**config.mk**
```make
export PLATFORM = asap7
export DESIGN_NAME = serial_add_arbiter
export DESIGN_NICKNAME = d
export VERILOG_FILES = /design/src/rtl/serial_add_arbiter.sv
export SDC_FILE = /design/constraint.sdc
export NUM_CORES = 1
export LEC_CHECK = 0
export BUFFER_PORTS_ARGS = -buffer_cell BUFx2_ASAP7_75t_R
export CAP_MARGIN = 25
export CELL_PAD_IN_SITES_DETAIL_PLACEMENT = 1
export CELL_PAD_IN_SITES_GLOBAL_PLACEMENT = 2
export CORE_ASPECT_RATIO = 0.6
export CORE_MARGIN = 2
export CORE_UTILIZATION = 31
export CORNER = WC
export CTS_BUF_LIST = BUFx16f_ASAP7_75t_R
export DETAILED_ROUTE_END_ITERATION = 8
export HOLD_SLACK_MARGIN = 2.0
export PLACE_DENSITY_LB_ADDON = 0.1
export SYNTH_ARGS = -nofsm -noshare
export SYNTH_HDL_FRONTEND = slang
export SYNTH_SLANG_ARGS = --single-unit
```
**constraint.sdc**
```tcl
# times in ps, capacitances in fF
create_clock -name clk -period 365 [get_ports clk]
set_clock_uncertainty 10 [all_clocks]
set_input_delay 91.25 -clock clk [delete_from_list [all_inputs] [get_ports clk]]
set_output_delay 91.25 -clock clk [all_outputs]
set_load 0.5 [all_outputs]
```
**src/rtl/serial_add_arbiter.sv**
```systemverilog
// ---------------------------------------------------------------------------
// serial_add_arbiter
//
// Purpose:
//    Two requesters share one bit-serial adder. The winner of arbitration is
//    granted for a whole operation: its operands are captured, added one bit
//    per clock (LSB first), and the N-bit sum plus carry-out are presented
//    with a one-cycle done pulse.
//
//    Operation timeline for a request sampled in IDLE at cycle t:
//       t+1          LOAD  (grant visible, operands captured)
//       t+2..t+N+1   ADD   (one sum bit per cycle)
//       t+N+2        DONE  (done=1, done_id, sum/cout valid)
//    The FSM always passes through IDLE afterwards, so the period is N+3.
//
// Configuration:
//    SERIAL_ARB_RR_EN  defined   -> round-robin arbitration between requesters
//                      undefined -> fixed priority, requester 0 always wins
//
// Parameters:
//    N        operand / sum width in bits (N >= 2)
//
// Ports:
//    clk      single clock, all registers update on its rising edge
//    rst      synchronous, active-low reset
//    req0/1   addition requests from requester 0 / 1
//    a0,b0    operands of requester 0
//    a1,b1    operands of requester 1
//    gnt0/1   registered grants, one-hot or zero, high from LOAD to DONE
//    busy     high while an operation is in LOAD, ADD or DONE
//    done     one-cycle completion pulse (DONE state)
//    done_id  requester index of the completed operation, valid with done
//    sum      result of the last completed addition
//    cout     carry-out of the last completed addition
// ---------------------------------------------------------------------------
module serial_add_arbiter #(
   parameter int N = 4
) (
   input  logic         clk,
   input  logic         rst,
   input  logic         req0,
   input  logic         req1,
   input  logic [N-1:0] a0,
   input  logic [N-1:0] b0,
   input  logic [N-1:0] a1,
   input  logic [N-1:0] b1,
   output logic         gnt0,
   output logic         gnt1,
   output logic         busy,
   output logic         done,
   output logic         done_id,
   output logic [N-1:0] sum,
   output logic         cout
);

   // Bit counter must be able to hold N-1 (last ADD cycle) for any N >= 2.
   localparam int CW = $clog2(N) + 1;
   localparam logic [CW-1:0] LAST_BIT = CW'(N - 1);

   typedef enum logic [1:0] {
      IDLE = 2'd0,
      LOAD = 2'd1,
      ADD  = 2'd2,
      DONE = 2'd3
   } state_t;

   state_t          state_q,   state_d;
   logic            gnt0_q,    gnt0_d;
   logic            gnt1_q,    gnt1_d;
   logic [N-1:0]    a_sh_q,    a_sh_d;     // operand A shift register
   logic [N-1:0]    b_sh_q,    b_sh_d;     // operand B shift register
   logic [N-1:0]    acc_q,     acc_d;      // sum bits collected MSB-first
   logic            carry_q,   carry_d;
   logic [CW-1:0]   cnt_q,     cnt_d;
   logic [N-1:0]    sum_q,     sum_d;
   logic            cout_q,    cout_d;
   logic            done_id_q, done_id_d;

   // Arbitration result: 1 selects requester 1, 0 selects requester 0.
   // Only meaningful when at least one request is present.
   logic            pick1;

   // One full-adder slice of the serial datapath.
   logic            bit_s;
   logic            bit_c;

   // ------------------------------------------------------------------------
   // Arbitration
   // ------------------------------------------------------------------------
`ifdef SERIAL_ARB_RR_EN
   // Index of the requester served most recently. It starts at 1 so the very
   // first contested request goes to requester 0.
   logic            last_q, last_d;

   always_comb begin
      last_d = last_q;
      // The grant registers already hold the winner during LOAD.
      if (state_q == LOAD) begin
         last_d = gnt1_q;
      end
   end

   always_comb begin
      if (req0 && req1) begin
         pick1 = ~last_q;
      end else begin
         pick1 = req1 & ~req0;
      end
   end

   always_ff @(posedge clk) begin
      if (!rst) begin
         last_q <= 1'b1;
      end else begin
         last_q <= last_d;
      end
   end
`else
   // Fixed priority: requester 0 wins whenever it asks.
   assign pick1 = req1 & ~req0;
`endif

   // ------------------------------------------------------------------------
   // Serial full adder on the current LSBs
   // ------------------------------------------------------------------------
   assign bit_s = a_sh_q[0] ^ b_sh_q[0] ^ carry_q;
   assign bit_c = (a_sh_q[0] & b_sh_q[0]) |
                  (a_sh_q[0] & carry_q)   |
                  (b_sh_q[0] & carry_q);

   // ------------------------------------------------------------------------
   // Next-state and datapath logic
   // ------------------------------------------------------------------------
   always_comb begin
      state_d   = state_q;
      gnt0_d    = gnt0_q;
      gnt1_d    = gnt1_q;
      a_sh_d    = a_sh_q;
      b_sh_d    = b_sh_q;
      acc_d     = acc_q;
      carry_d   = carry_q;
      cnt_d     = cnt_q;
      sum_d     = sum_q;
      cout_d    = cout_q;
      done_id_d = done_id_q;

      case (state_q)
         IDLE: begin
            if (req0 || req1) begin
               state_d = LOAD;
               gnt0_d  = ~pick1;
               gnt1_d  = pick1;
            end
         end

         LOAD: begin
            // Operands are captured here; later changes on a*/b* are ignored.
            a_sh_d  = gnt1_q ? a1 : a0;
            b_sh_d  = gnt1_q ? b1 : b0;
            carry_d = 1'b0;
            cnt_d   = '0;
            acc_d   = '0;
            state_d = ADD;
         end

         ADD: begin
            acc_d   = {bit_s, acc_q[N-1:1]};
            a_sh_d  = a_sh_q >> 1;
            b_sh_d  = b_sh_q >> 1;
            carry_d = bit_c;
            cnt_d   = cnt_q + 1'b1;
            if (cnt_q == LAST_BIT) begin
               // The final bit lands directly in the visible result so that
               // sum/cout change exactly when DONE is entered.
               state_d   = DONE;
               sum_d     = {bit_s, acc_q[N-1:1]};
               cout_d    = bit_c;
               done_id_d = gnt1_q;
            end
         end

         DONE: begin
            state_d = IDLE;
            gnt0_d  = 1'b0;
            gnt1_d  = 1'b0;
         end

         default: begin
            state_d = IDLE;
            gnt0_d  = 1'b0;
            gnt1_d  = 1'b0;
         end
      endcase
   end

   // ------------------------------------------------------------------------
   // Registers
   // ------------------------------------------------------------------------
   always_ff @(posedge clk) begin
      if (!rst) begin
         state_q   <= IDLE;
         gnt0_q    <= 1'b0;
         gnt1_q    <= 1'b0;
         a_sh_q    <= '0;
         b_sh_q    <= '0;
         acc_q     <= '0;
         carry_q   <= 1'b0;
         cnt_q     <= '0;
         sum_q     <= '0;
         cout_q    <= 1'b0;
         done_id_q <= 1'b0;
      end else begin
         state_q   <= state_d;
         gnt0_q    <= gnt0_d;
         gnt1_q    <= gnt1_d;
         a_sh_q    <= a_sh_d;
         b_sh_q    <= b_sh_d;
         acc_q     <= acc_d;
         carry_q   <= carry_d;
         cnt_q     <= cnt_d;
         sum_q     <= sum_d;
         cout_q    <= cout_d;
         done_id_q <= done_id_d;
      end
   end

   // ------------------------------------------------------------------------
   // Outputs
   // ------------------------------------------------------------------------
   assign gnt0    = gnt0_q;
   assign gnt1    = gnt1_q;
   assign busy    = (state_q != IDLE);
   assign done    = (state_q == DONE);
   assign done_id = done_id_q;
   assign sum     = sum_q;
   assign cout    = cout_q;

endmodule
```
==> qor.yml, run 1 <==
ys_top_cells_by_area: "DFFHQNx1, AND2x2, AO21x1"
wl_per_cell_um: 1.869
core_area_um2: 66.06
slowest_delay_ps: 90
synth_compound_area_share_pct: 25.84
netlist_area_um2: 21.27
hold_viol: 0
antenna_left: 0
grt_overflow: 0
dp_cells: 245
synth.avg_cell_area_um2: 0.1182
power_switching_mw: 0.05265
end_kind: "primary output"
cts.clk_slew.worst_paths_ps: 17
synth_top_area_cell: "DFFHQNx1"
grt_pass1_wl_um: 770
start_kind: "register"
status: "finished, final reports clean"
cellLeakagePower_nw: 328.8
worstMarginPinSlew_ps: 128.4
drive_gt1_share_pct: 46.12
diodes: 0
dpl_cell_area_um2: 23.46
grt_pass1_vias: 1512
p_clk_share_pct: 34.7
ys_warn_count: 1
period_needed_ps: 354.2
viasPerCell: 5.992
postLayoutSetupSlackWorst_ps: 10.79
gp_congestion: 0.5358
synth_fp_nets: 201
holdWs_ps: 99.85
num-nets-final: 228
power.share.combinational_pct: 26.6
crit_type: "reg2out"
synthSimpleGateAreaFrac_pct: 22.00
pre_cts_slack_ps: 27.25
multi_input_area_um2: 10.70
clock_sinks: 25
drc_errors: 0
fmax_mhz: 2823
critPathMaxFanout: 8
synth_top_cell_area_share_pct: 34.27
die_width_um: 14.69
dr.pass1.iters: 2
fin_setup_tns_ps: 0
swShare_pct: 26.65
cts_root_buf: "BUFx16f"
port-buffer-count: 29
synth_cell_type_count: 26
grt_start_max_net_pins: 27
drv_cap: 0
grtUsageTotal_pct: 3.904
clkLatencyLatePin_ps: 51
cp_slowest_cell: "DFFHQNx1"
wl_um: 471
cts_max_level: 1
synth_fa_ha_area_share_pct: 0.9596
fin_area_um2: 24.73
p_per_area_mw_per_mm2: 7991
clk_path_buf_depth: 2
slew_viol_final: 0
die_h_um: 10.42
r2r_setup_slack_ps: 17
cts_tree: "built"
num_io_pins: 30
hold_class: "reg2reg"
ir_worst_vdd_mv: 4.505
layout_worst_path_cycle_share_pct: 97.04
finalSetupViolations: 0
cts_inserted_buffers: 3
via_count: 1510
fin_cells: 252
initial_core_util_pct: 32.20
fillers: 431
yosysSeqAreaShare_pct: 34.27
dieArea_um2: 153.1
area_growth_pct: 16.25
crit_required_ps: 264
cp_cell_sequence: "BUFx3 -> NOR2x1 -> BUFx2"
internal-power_mw: 0.1446
synthXorXnorAreaFrac_pct: 1.508
hpwl_um: 377.6
p_seq_share_pct: 38.7
synth_seq_cells: 25
maxSlewHeadroom_pct: 59.88
rsz0062_at_grt: "false"
fp-row-count: 23
regArea_um2: 7.290
syn_inst: 180
arrival_ps: 253
synth_comb_area_leader: "compound AO/OA/AOI/OAI gates"
drt_iter0_drc: 17
power by group through the flow:
stage	Combinational [mW]	Clock (mW)	Sequential, mW
after CTS	0.0530	0.0692	0.0766
final	0.0526	0.0685	0.0765
after detailed placement	0.0510	0	0.0788
after floorplan	0.0428	0	0.0781
after global routing	0.0562	0.0707	0.0768
after global placement	0.0505	0	0.0787
sequential cells by signal (all words and copies together) (netlist names):
name,flops
cout,1
cnt_q,3
state_q,2
gnt0,1
b_sh_q,4
gnt1,1
acc_q,3
done_id,1
sum,4
carry_q,1
a_sh_q,4
through the flow:
stage          util [%]  total power, mW
6_report          37.43           0.1976
4_1_cts           37.39           0.1988
3_5_place_dp      35.51           0.1298
3_3_place_gp      35.51           0.1292
2_1_floorplan         -           0.1209
5_1_grt           37.43           0.2037
path summary, 6_finish.rpt:
kind | start | end | cells after the start
setup reg to reg | state_q[1]$_SDFFE_PN0P_ | done_id$_SDFFE_PN0P_ | 5
hold / removal | carry_q$_SDFFE_PN0P_ | carry_q$_SDFFE_PN0P_ | 2
setup / recovery | state_q[0]$_SDFFE_PN0P_ | done | 3
hold reg to reg | carry_q$_SDFFE_PN0P_ | carry_q$_SDFFE_PN0P_ | 2
cells in the final DEF (no fill, tap or decap):
master    count
AND3x1        7
BUFx2        41
INVx1        24
OR2x2         3
FAx1          1
BUFx3         3
OAI21x1       5
INVx3         1
OA211x2      13
AO32x1        2
DFFHQNx1     25
BUFx16f       3
AOI21x1       1
INVx2         1
AND2x2       19
AO22x1        1
XNOR2x2       1
OR5x1         1
NAND2x1      11
AO33x2        1
OA21x2        8
AND4x1        1
OAI22x1       2
OR3x1         2
NOR2x1        9
AO21x1       19
XOR2x2        1
synthesized netlist by cell type (all sizes together):
cell type and count:
OA21 8, OA211 13, INV 25, AO21 19
XNOR2 1, OAI22 2, OAI21 5, AND3 7
OR5 1, NAND2 11, AO33 1, AND4 1
FA 1, OR3 2, XOR2 1, AND2 19
AO22 1, BUF 22, DFFHQN 25, AOI21 1
AO32 2, NOR2 9, OR2 3
what timing repair did:
| item | CTS | global route |
|---|---|---|
| setup buffers | 3 | 0 |
| resized for setup | 1 | 2 |
| hold buffers | 0 | 0 |
| cloned | 0 | 0 |
| endpoints found under the setup margin | 2 | 2 |
cell families after synthesis:
logic type | after synthesis
xor+xnor | 2
fa+ha+maj | 1
flops | 25
compound gates | 52
buf+inv | 47
simple gates | 53
critical path, delay by kind of cell, from the launching register on:
kind                   cells  cell delay (ps)
buffers and inverters      2               83
DFF                        1               90
and+or+nand+nor            1               28
layout make-up:
cell class	instances	area share, %
inverter	25	4.599
sequential	25	29.48
clock inverter	1	0.1769
multi-input combinational	108	43.28
timing repair buffer	44	13.15
clock buffer	3	3.892
tap	46	5.425
routing by layer:
layer | global-route usage [%] | wire, µm | vias up
M7 | 0 | 0 | -
M6 | 0 | 0 | 0
M5 | 1.034 | 11 | 0
M4 | 2.461 | 50 | 14
M3 | 6.731 | 199 | 62
M2 | 8.968 | 210 | 803
M1 | - | - | 631
No activity file was read; power rests on OpenSTA's default activity.
==> run 2: changes to the inputs <==
- CORE_UTILIZATION: 31 -> 32
- CTS_BUF_LIST: BUFx16f_ASAP7_75t_R -> BUFx4_ASAP7_75t_R
- GPL_TIMING_DRIVEN: unset -> 0
==> run 2 against run 1 <==
  * The run now ends with negative setup slack unresolved
  * Sequential cell count unchanged
  * Sequential share of layout area decreased by 1.9 points
  * Register-to-register slack worse by 16 ps
  * Critical path depth rose by 1
  * Power decreased by 12%
  * Clock-buffer cell count up 1
  * Worst hold slack worse by 23 ps
  * Non-clock buffer count rose by 19
  * Cell area grew 6.7%
  * Clock power decreased by 48%
  * Final cell count is 6.7% higher
==> qor.yml, run 2 (same netlist as run 1, synthesis figures left out) <==
status: "complete, but fails checks"
violations: "negative setup slack"
core_area_um2: 61.91  # -6.3%
layout_worst_path_cycle_share_pct: 104.0  # +7.0 points
critPathMaxFanout: 5  # -3
hpwl_um: 390.6  # +3.4%
ir_worst_vdd_mv: 2.463  # -45%
wl_um: 514  # +9.1%
crit_required_ps: 264  # about the same
final_common_cell: "BUFx2"
grtUsageTotal_pct: 4.192  # +0.29 points
power_switching_mw: 0.05246  # -0.37%
hold_buffers: 0  # unchanged
dieArea_um2: 149.8  # -2.1%
antenna_left: 0  # unchanged
worst_r2r_startpoint: "state_q[0]$_SDFFE_PN0P_"
cts_root_buf: "BUFx4"
grt_pass1_vias: 1595  # +5.5%
hold_viol: 0  # unchanged
cts_tree: "built"
r2r_cells: 7  # +2
fin_util_pct: 42.63  # +5.2 points
finalPower_mw: 0.1739  # -12%
clkLatencyLatePin_ps: 79  # +28 ps
viasPerCell: 6.093  # +1.7%
drive_gt1_share_pct: 52.00  # +5.9 points
arrival_ps: 278  # +25 ps
num-nets-final: 247  # +8.3%
via_count: 1639  # +8.5%
crit_end: "done"
grt_pass1_wl_um: 817  # +6.1%
dpl_cell_area_um2: 24.67  # +5.2%
fmax_mhz: 2634  # -6.7%
reg2reg_to: "a_sh_q[3]$_SDFFE_PN0P_"
fin_area_um2: 26.39  # +6.7%
r2r_setup_slack_ps: 0.8  # -16 ps
diodes: 0  # unchanged
initial_core_util_pct: 34.36  # +2.2 points
crit_type: "reg2out"
gp_congestion: 0.5300  # -1.1%
p_per_area_mw_per_mm2: 6589  # -18%
grt_overflow: 0  # unchanged
power.share.combinational_pct: 36.1  # +9.5 points
finalSetupViolations: 2  # +2
num_io_pins: 30  # unchanged
cts.clk_slew.worst_paths_ps: 42  # +25 ps
p_seq_share_pct: 43.5  # +4.8 points
cts_inserted_buffers: 3  # unchanged
maxSlewHeadroom_pct: 67.79  # +7.9 points
swShare_pct: 30.17  # +3.5 points
drv_cap: 0  # unchanged
hold_class: "in2reg"
grt_start_max_net_pins: 14  # -48%
p_clk_share_pct: 20.5  # -14 points
cts_max_level: 1  # unchanged
start_kind: "register"
drc_errors: 0  # unchanged
clk_path_buf_depth: 2  # unchanged
clock_sinks: 25  # unchanged
dr.pass1.iters: 4  # +2
critPathLaunch: "state_q[0]$_SDFFE_PN0P_"
pre_cts_slack_ps: -4.700  # -31.95 ps
postLayoutSetupSlackWorst_ps: -14.68  # -25.47 ps
wl_per_cell_um: 1.911  # +2.2%
fin_setup_tns_ps: -26.52  # -26.52 ps
cellLeakagePower_nw: 381.4  # +16%
area_growth_pct: 24.06
fp-row-count: 22  # -4.3%
end_kind: "primary output"
worstMarginPinSlew_ps: 103.1  # -25.33 ps
port-buffer-count: 29  # unchanged
internal-power_mw: 0.1210  # -16%
drt_iter0_drc: 13  # -4
die_width_um: 14.53  # -1.2%
layout_common_cells: "BUFx2, DFFHQNx1, INVx1"
slew_viol_final: 0  # unchanged
period_needed_ps: 379.7  # +25.47 ps
rsz0062_at_grt: "true"
die_h_um: 10.32  # -0.97%
run 2: cell types whose count changed in the layout (fill, tap and decap cells not counted), sizes merged:
| cell | delta |
|---|---|
| INV | -1 |
| BUF | +20 |
run 2: stage by stage:
step | hold slack (ps) | std cells
after global routing | 77.17 | 269
after global placement | 95.13 | 253
after CTS | 75.47 | 267
after floorplan | 92.48 | 180
final | 77.18 | 269
after detailed placement | 96.88 | 253
run 2: power groups by stage:
stage / sequential (mW) / combinational [mW] / clock, mW
detailed placement: 0.0788 / 0.0531 / 0
CTS: 0.0756 / 0.0624 / 0.0361
global placement: 0.0788 / 0.0523 / 0
finish: 0.0756 / 0.0627 / 0.0356
floorplan: 0.0781 / 0.0428 / 0
global route: 0.0759 / 0.0659 / 0.0376
run 2: worst min-delay path by stage:
| stage | cells past startpoint | to | startpoint | slack (ps) |
|---|---|---|---|---|
| 2_1_floorplan | 2 | carry_q$_SDFFE_PN0P_ | carry_q$_SDFFE_PN0P_ | 92 |
| 3_3_place_gp | 2 | carry_q$_SDFFE_PN0P_ | carry_q$_SDFFE_PN0P_ | 95 |
| 3_5_place_dp | 2 | carry_q$_SDFFE_PN0P_ | carry_q$_SDFFE_PN0P_ | 97 |
| 4_1_cts | 4 | gnt0$_SDFFE_PN0P_ | req1 | 75 |
| 5_1_grt | 4 | gnt0$_SDFFE_PN0P_ | req1 | 77 |
| 6_report | 4 | gnt0$_SDFFE_PN0P_ | req1 | 77 |
run 2: area by class of cell:
type	count	area, µm²
buffer	19	1.983
clock buffer	4	0.4082
fill	417	35.52
inverter	25	1.181
multi-input combinational	108	10.82
sequential	25	7.290
tap	44	1.283
timing repair buffer	44	3.426
run 2: layer usage:
metal  GRT usage (%)  part of all wire, %  wire length, µm  up-vias
M7                 0                    0                0        -
M4             2.361                   11               55       14
M5             1.015                  2.7               14        0
M2             9.664                   44              227      881
M3             7.415                   42              216       75
M1                 -                    -                -      669
M6                 0                    0                0        0
run 2: critical path, stage by stage, from the launching register on:
cell and delay, ps:
DFFHQNx1 94, BUFx6f 38, BUFx6f 27, NOR2x2 15, BUFx3 25
run 2: what timing repair did:
action,CTS,global route
gates resized for setup,22,1
endpoints found under the hold margin,0,0
cloned,1,0
endpoints found under the setup margin,8,8
pin swaps,7,1
setup buffers,12,2
==> run 3: changes to the inputs <==
- CORE_UTILIZATION: 32 -> 29
==> run 3 against run 2 <==
  * The flow still finishes with violations (negative setup slack)
  * Sequential share of layout area down 0.66 points
  * Clock power about the same
  * First-iteration DRC count up 15%
  * Critical path type unchanged
  * Global-route usage down 0.083 points
  * Sequential cell count unchanged
  * Combinational power up 3%
  * Cell area up 2.4%
==> qor.yml, run 3 (same netlist as run 1, synthesis figures left out) <==
fp-row-count: 23  # +4.5%
viasPerCell: 6.149  # +0.91%
fin_setup_tns_ps: -67.61  # -41.09 ps
top_usage_layer: "M2"
cellLeakagePower_nw: 397.0  # +4.1%
clk_path_buf_depth: 2  # unchanged
power.share.combinational_pct: 36.6  # +0.5 points
arrival_ps: 291  # +13 ps
port-buffer-count: 29  # unchanged
die_h_um: 10.63  # +3.1%
cts.clk_slew.worst_paths_ps: 43  # about the same
use_m3_pct: 7.500  # +0.085 points
antenna_left: 0  # unchanged
worstMarginPinSlew_ps: 102.6  # -0.4784 ps
ir_worst_vdd_mv: 3.291  # +34%
use_m4_pct: 2.280  # -0.081 points
dieArea_um2: 160.1  # +6.9%
m2_usage_pct: 8.982  # -0.68 points
final_common_cell: "BUFx2"
drv_cap: 0  # unchanged
rsz0062_at_grt: "true"
dr.pass1.iters: 2  # -2
start_kind: "register"
holdWs_ps: 75.91  # -1.269 ps
slew_viol_final: 0  # unchanged
fin_util_pct: 39.71  # -2.9 points
hold_class: "in2reg"
violations: "negative setup slack"
maxSlewHeadroom_pct: 67.94  # +0.15 points
swShare_pct: 30.21  # +0.042 points
layout_worst_path_cycle_share_pct: 107.5  # +3.4 points
core_area_um2: 68.07  # +10%
grtUsageTotal_pct: 4.109  # -0.083 points
gp_congestion: 0.5075  # -4.2%
initial_core_util_pct: 31.25  # -3.1 points
grt_pass1_vias: 1611  # +1.0%
crit_type: "reg2out"
clock_sinks: 25  # unchanged
cts_tree: "built"
num-nets-final: 252  # +2.0%
power_switching_mw: 0.05314  # +1.3%
wl_per_cell_um: 1.964  # +2.8%
crit_required_ps: 264  # about the same
period_needed_ps: 392.2  # +12.51 ps
die_width_um: 15.06  # +3.7%
grt_overflow: 0  # unchanged
grt_start_max_net_pins: 14  # unchanged
p_seq_share_pct: 43.1  # -0.4 points
end_kind: "primary output"
num_io_pins: 30  # unchanged
critPathMaxFanout: 3  # -2
wl_um: 542  # +5.4%
postLayoutSetupSlackWorst_ps: -27.19  # -12.51 ps
grt_pass1_wl_um: 833  # +2.0%
internal-power_mw: 0.1223  # +1.1%
cts_root_buf: "BUFx4"
area_growth_pct: 27.07
drc_errors: 0  # unchanged
p_per_area_mw_per_mm2: 6506  # -1.2%
p_clk_share_pct: 20.2  # -0.3 points
drt_iter0_drc: 15  # +2
hpwl_um: 399.1  # +2.2%
cts_max_level: 1  # unchanged
cts_inserted_buffers: 3  # unchanged
layout_common_cells: "BUFx2, DFFHQNx1, INVx1"
diodes: 0  # unchanged
finalSetupViolations: 4  # +2
hold_viol: 0  # unchanged
status: "complete, but fails checks"
fmax_mhz: 2550  # -3.2%
clkLatencyLatePin_ps: 79  # about the same
via_count: 1697  # +3.5%
drive_gt1_share_pct: 53.91  # +1.9 points
pre_cts_slack_ps: -6.304  # -1.605 ps
run 3: cell count changes in the layout (fill, tap and decap cells not counted):
| cell | change |
|---|---|
| BUFx2 | +3 |
| NAND2x1 | -2 |
| NAND2x2 | +2 |
| AND2x2 | -1 |
| AND2x4 | +1 |
| BUFx3 | +1 |
| BUFx4f | +1 |
| INVx3 | +1 |
| INVx4 | -1 |
run 3: worst paths after layout:
path                      startpoint  slack, ps                endpoint  cells past startpoint
max          state_q[0]$_SDFFE_PN0P_        -27                    done                      4
min                             req1         76       gnt0$_SDFFE_PN0P_                      4
max reg2reg  state_q[0]$_SDFFE_PN0P_        -10  a_sh_q[3]$_SDFFE_PN0P_                      7
min reg2reg     carry_q$_SDFFE_PN0P_         97    carry_q$_SDFFE_PN0P_                      2
run 3: critical path: stages (launching register included):
cell      delay, ps
DFFHQNx1        103
BUFx6f           40
BUFx6f           27
NOR2x2           16
BUFx3            25
run 3: cell type report:
cell class	instances	area (µm²)
well taps	46	1.341
flip-flops and latches	25	7.290
plain buffers	20	2.172
clock buffers	4	0.4082
inverters	25	1.166
multi-input cells	108	10.99
repair buffers	48	3.660
fillers	460	41.04
run 3: timing repair:
action                     4_1_cts  5_1_grt
pin swaps                        3        8
setup buffers                   13        5
hold buffers                     0        0
resized for setup               16        8
setup endpoints to repair        8       13
hold endpoints to repair         0        0
cloned                           0        1
run 3: stage by stage:
stage / power (mW) / instance area (µm²) / instances
final: 0.1759 / 27.03 / 276
after detailed placement: 0.1319 / 24.73 / 255
after CTS: 0.1741 / 26.65 / 272
after global placement: 0.1313 / 24.73 / 255
after floorplan: 0.1209 / 21.27 / 180
after global routing: 0.1817 / 27.03 / 276
run 3: metal layers:
metal	routed length, µm	up-vias
M3	235	60
M1	-	679
M2	242	943
M6	0	0
M7	0	-
M5	17	0
M4	46	15
run 3: power by group through the flow:
stage	clock network, mW	logic (mW)	registers [mW]
2_1_floorplan	0	0.0428	0.0781
3_3_place_gp	0	0.0525	0.0788
3_5_place_dp	0	0.0530	0.0790
4_1_cts	0.0361	0.0621	0.0759
5_1_grt	0.0377	0.0677	0.0762
6_report	0.0356	0.0644	0.0758
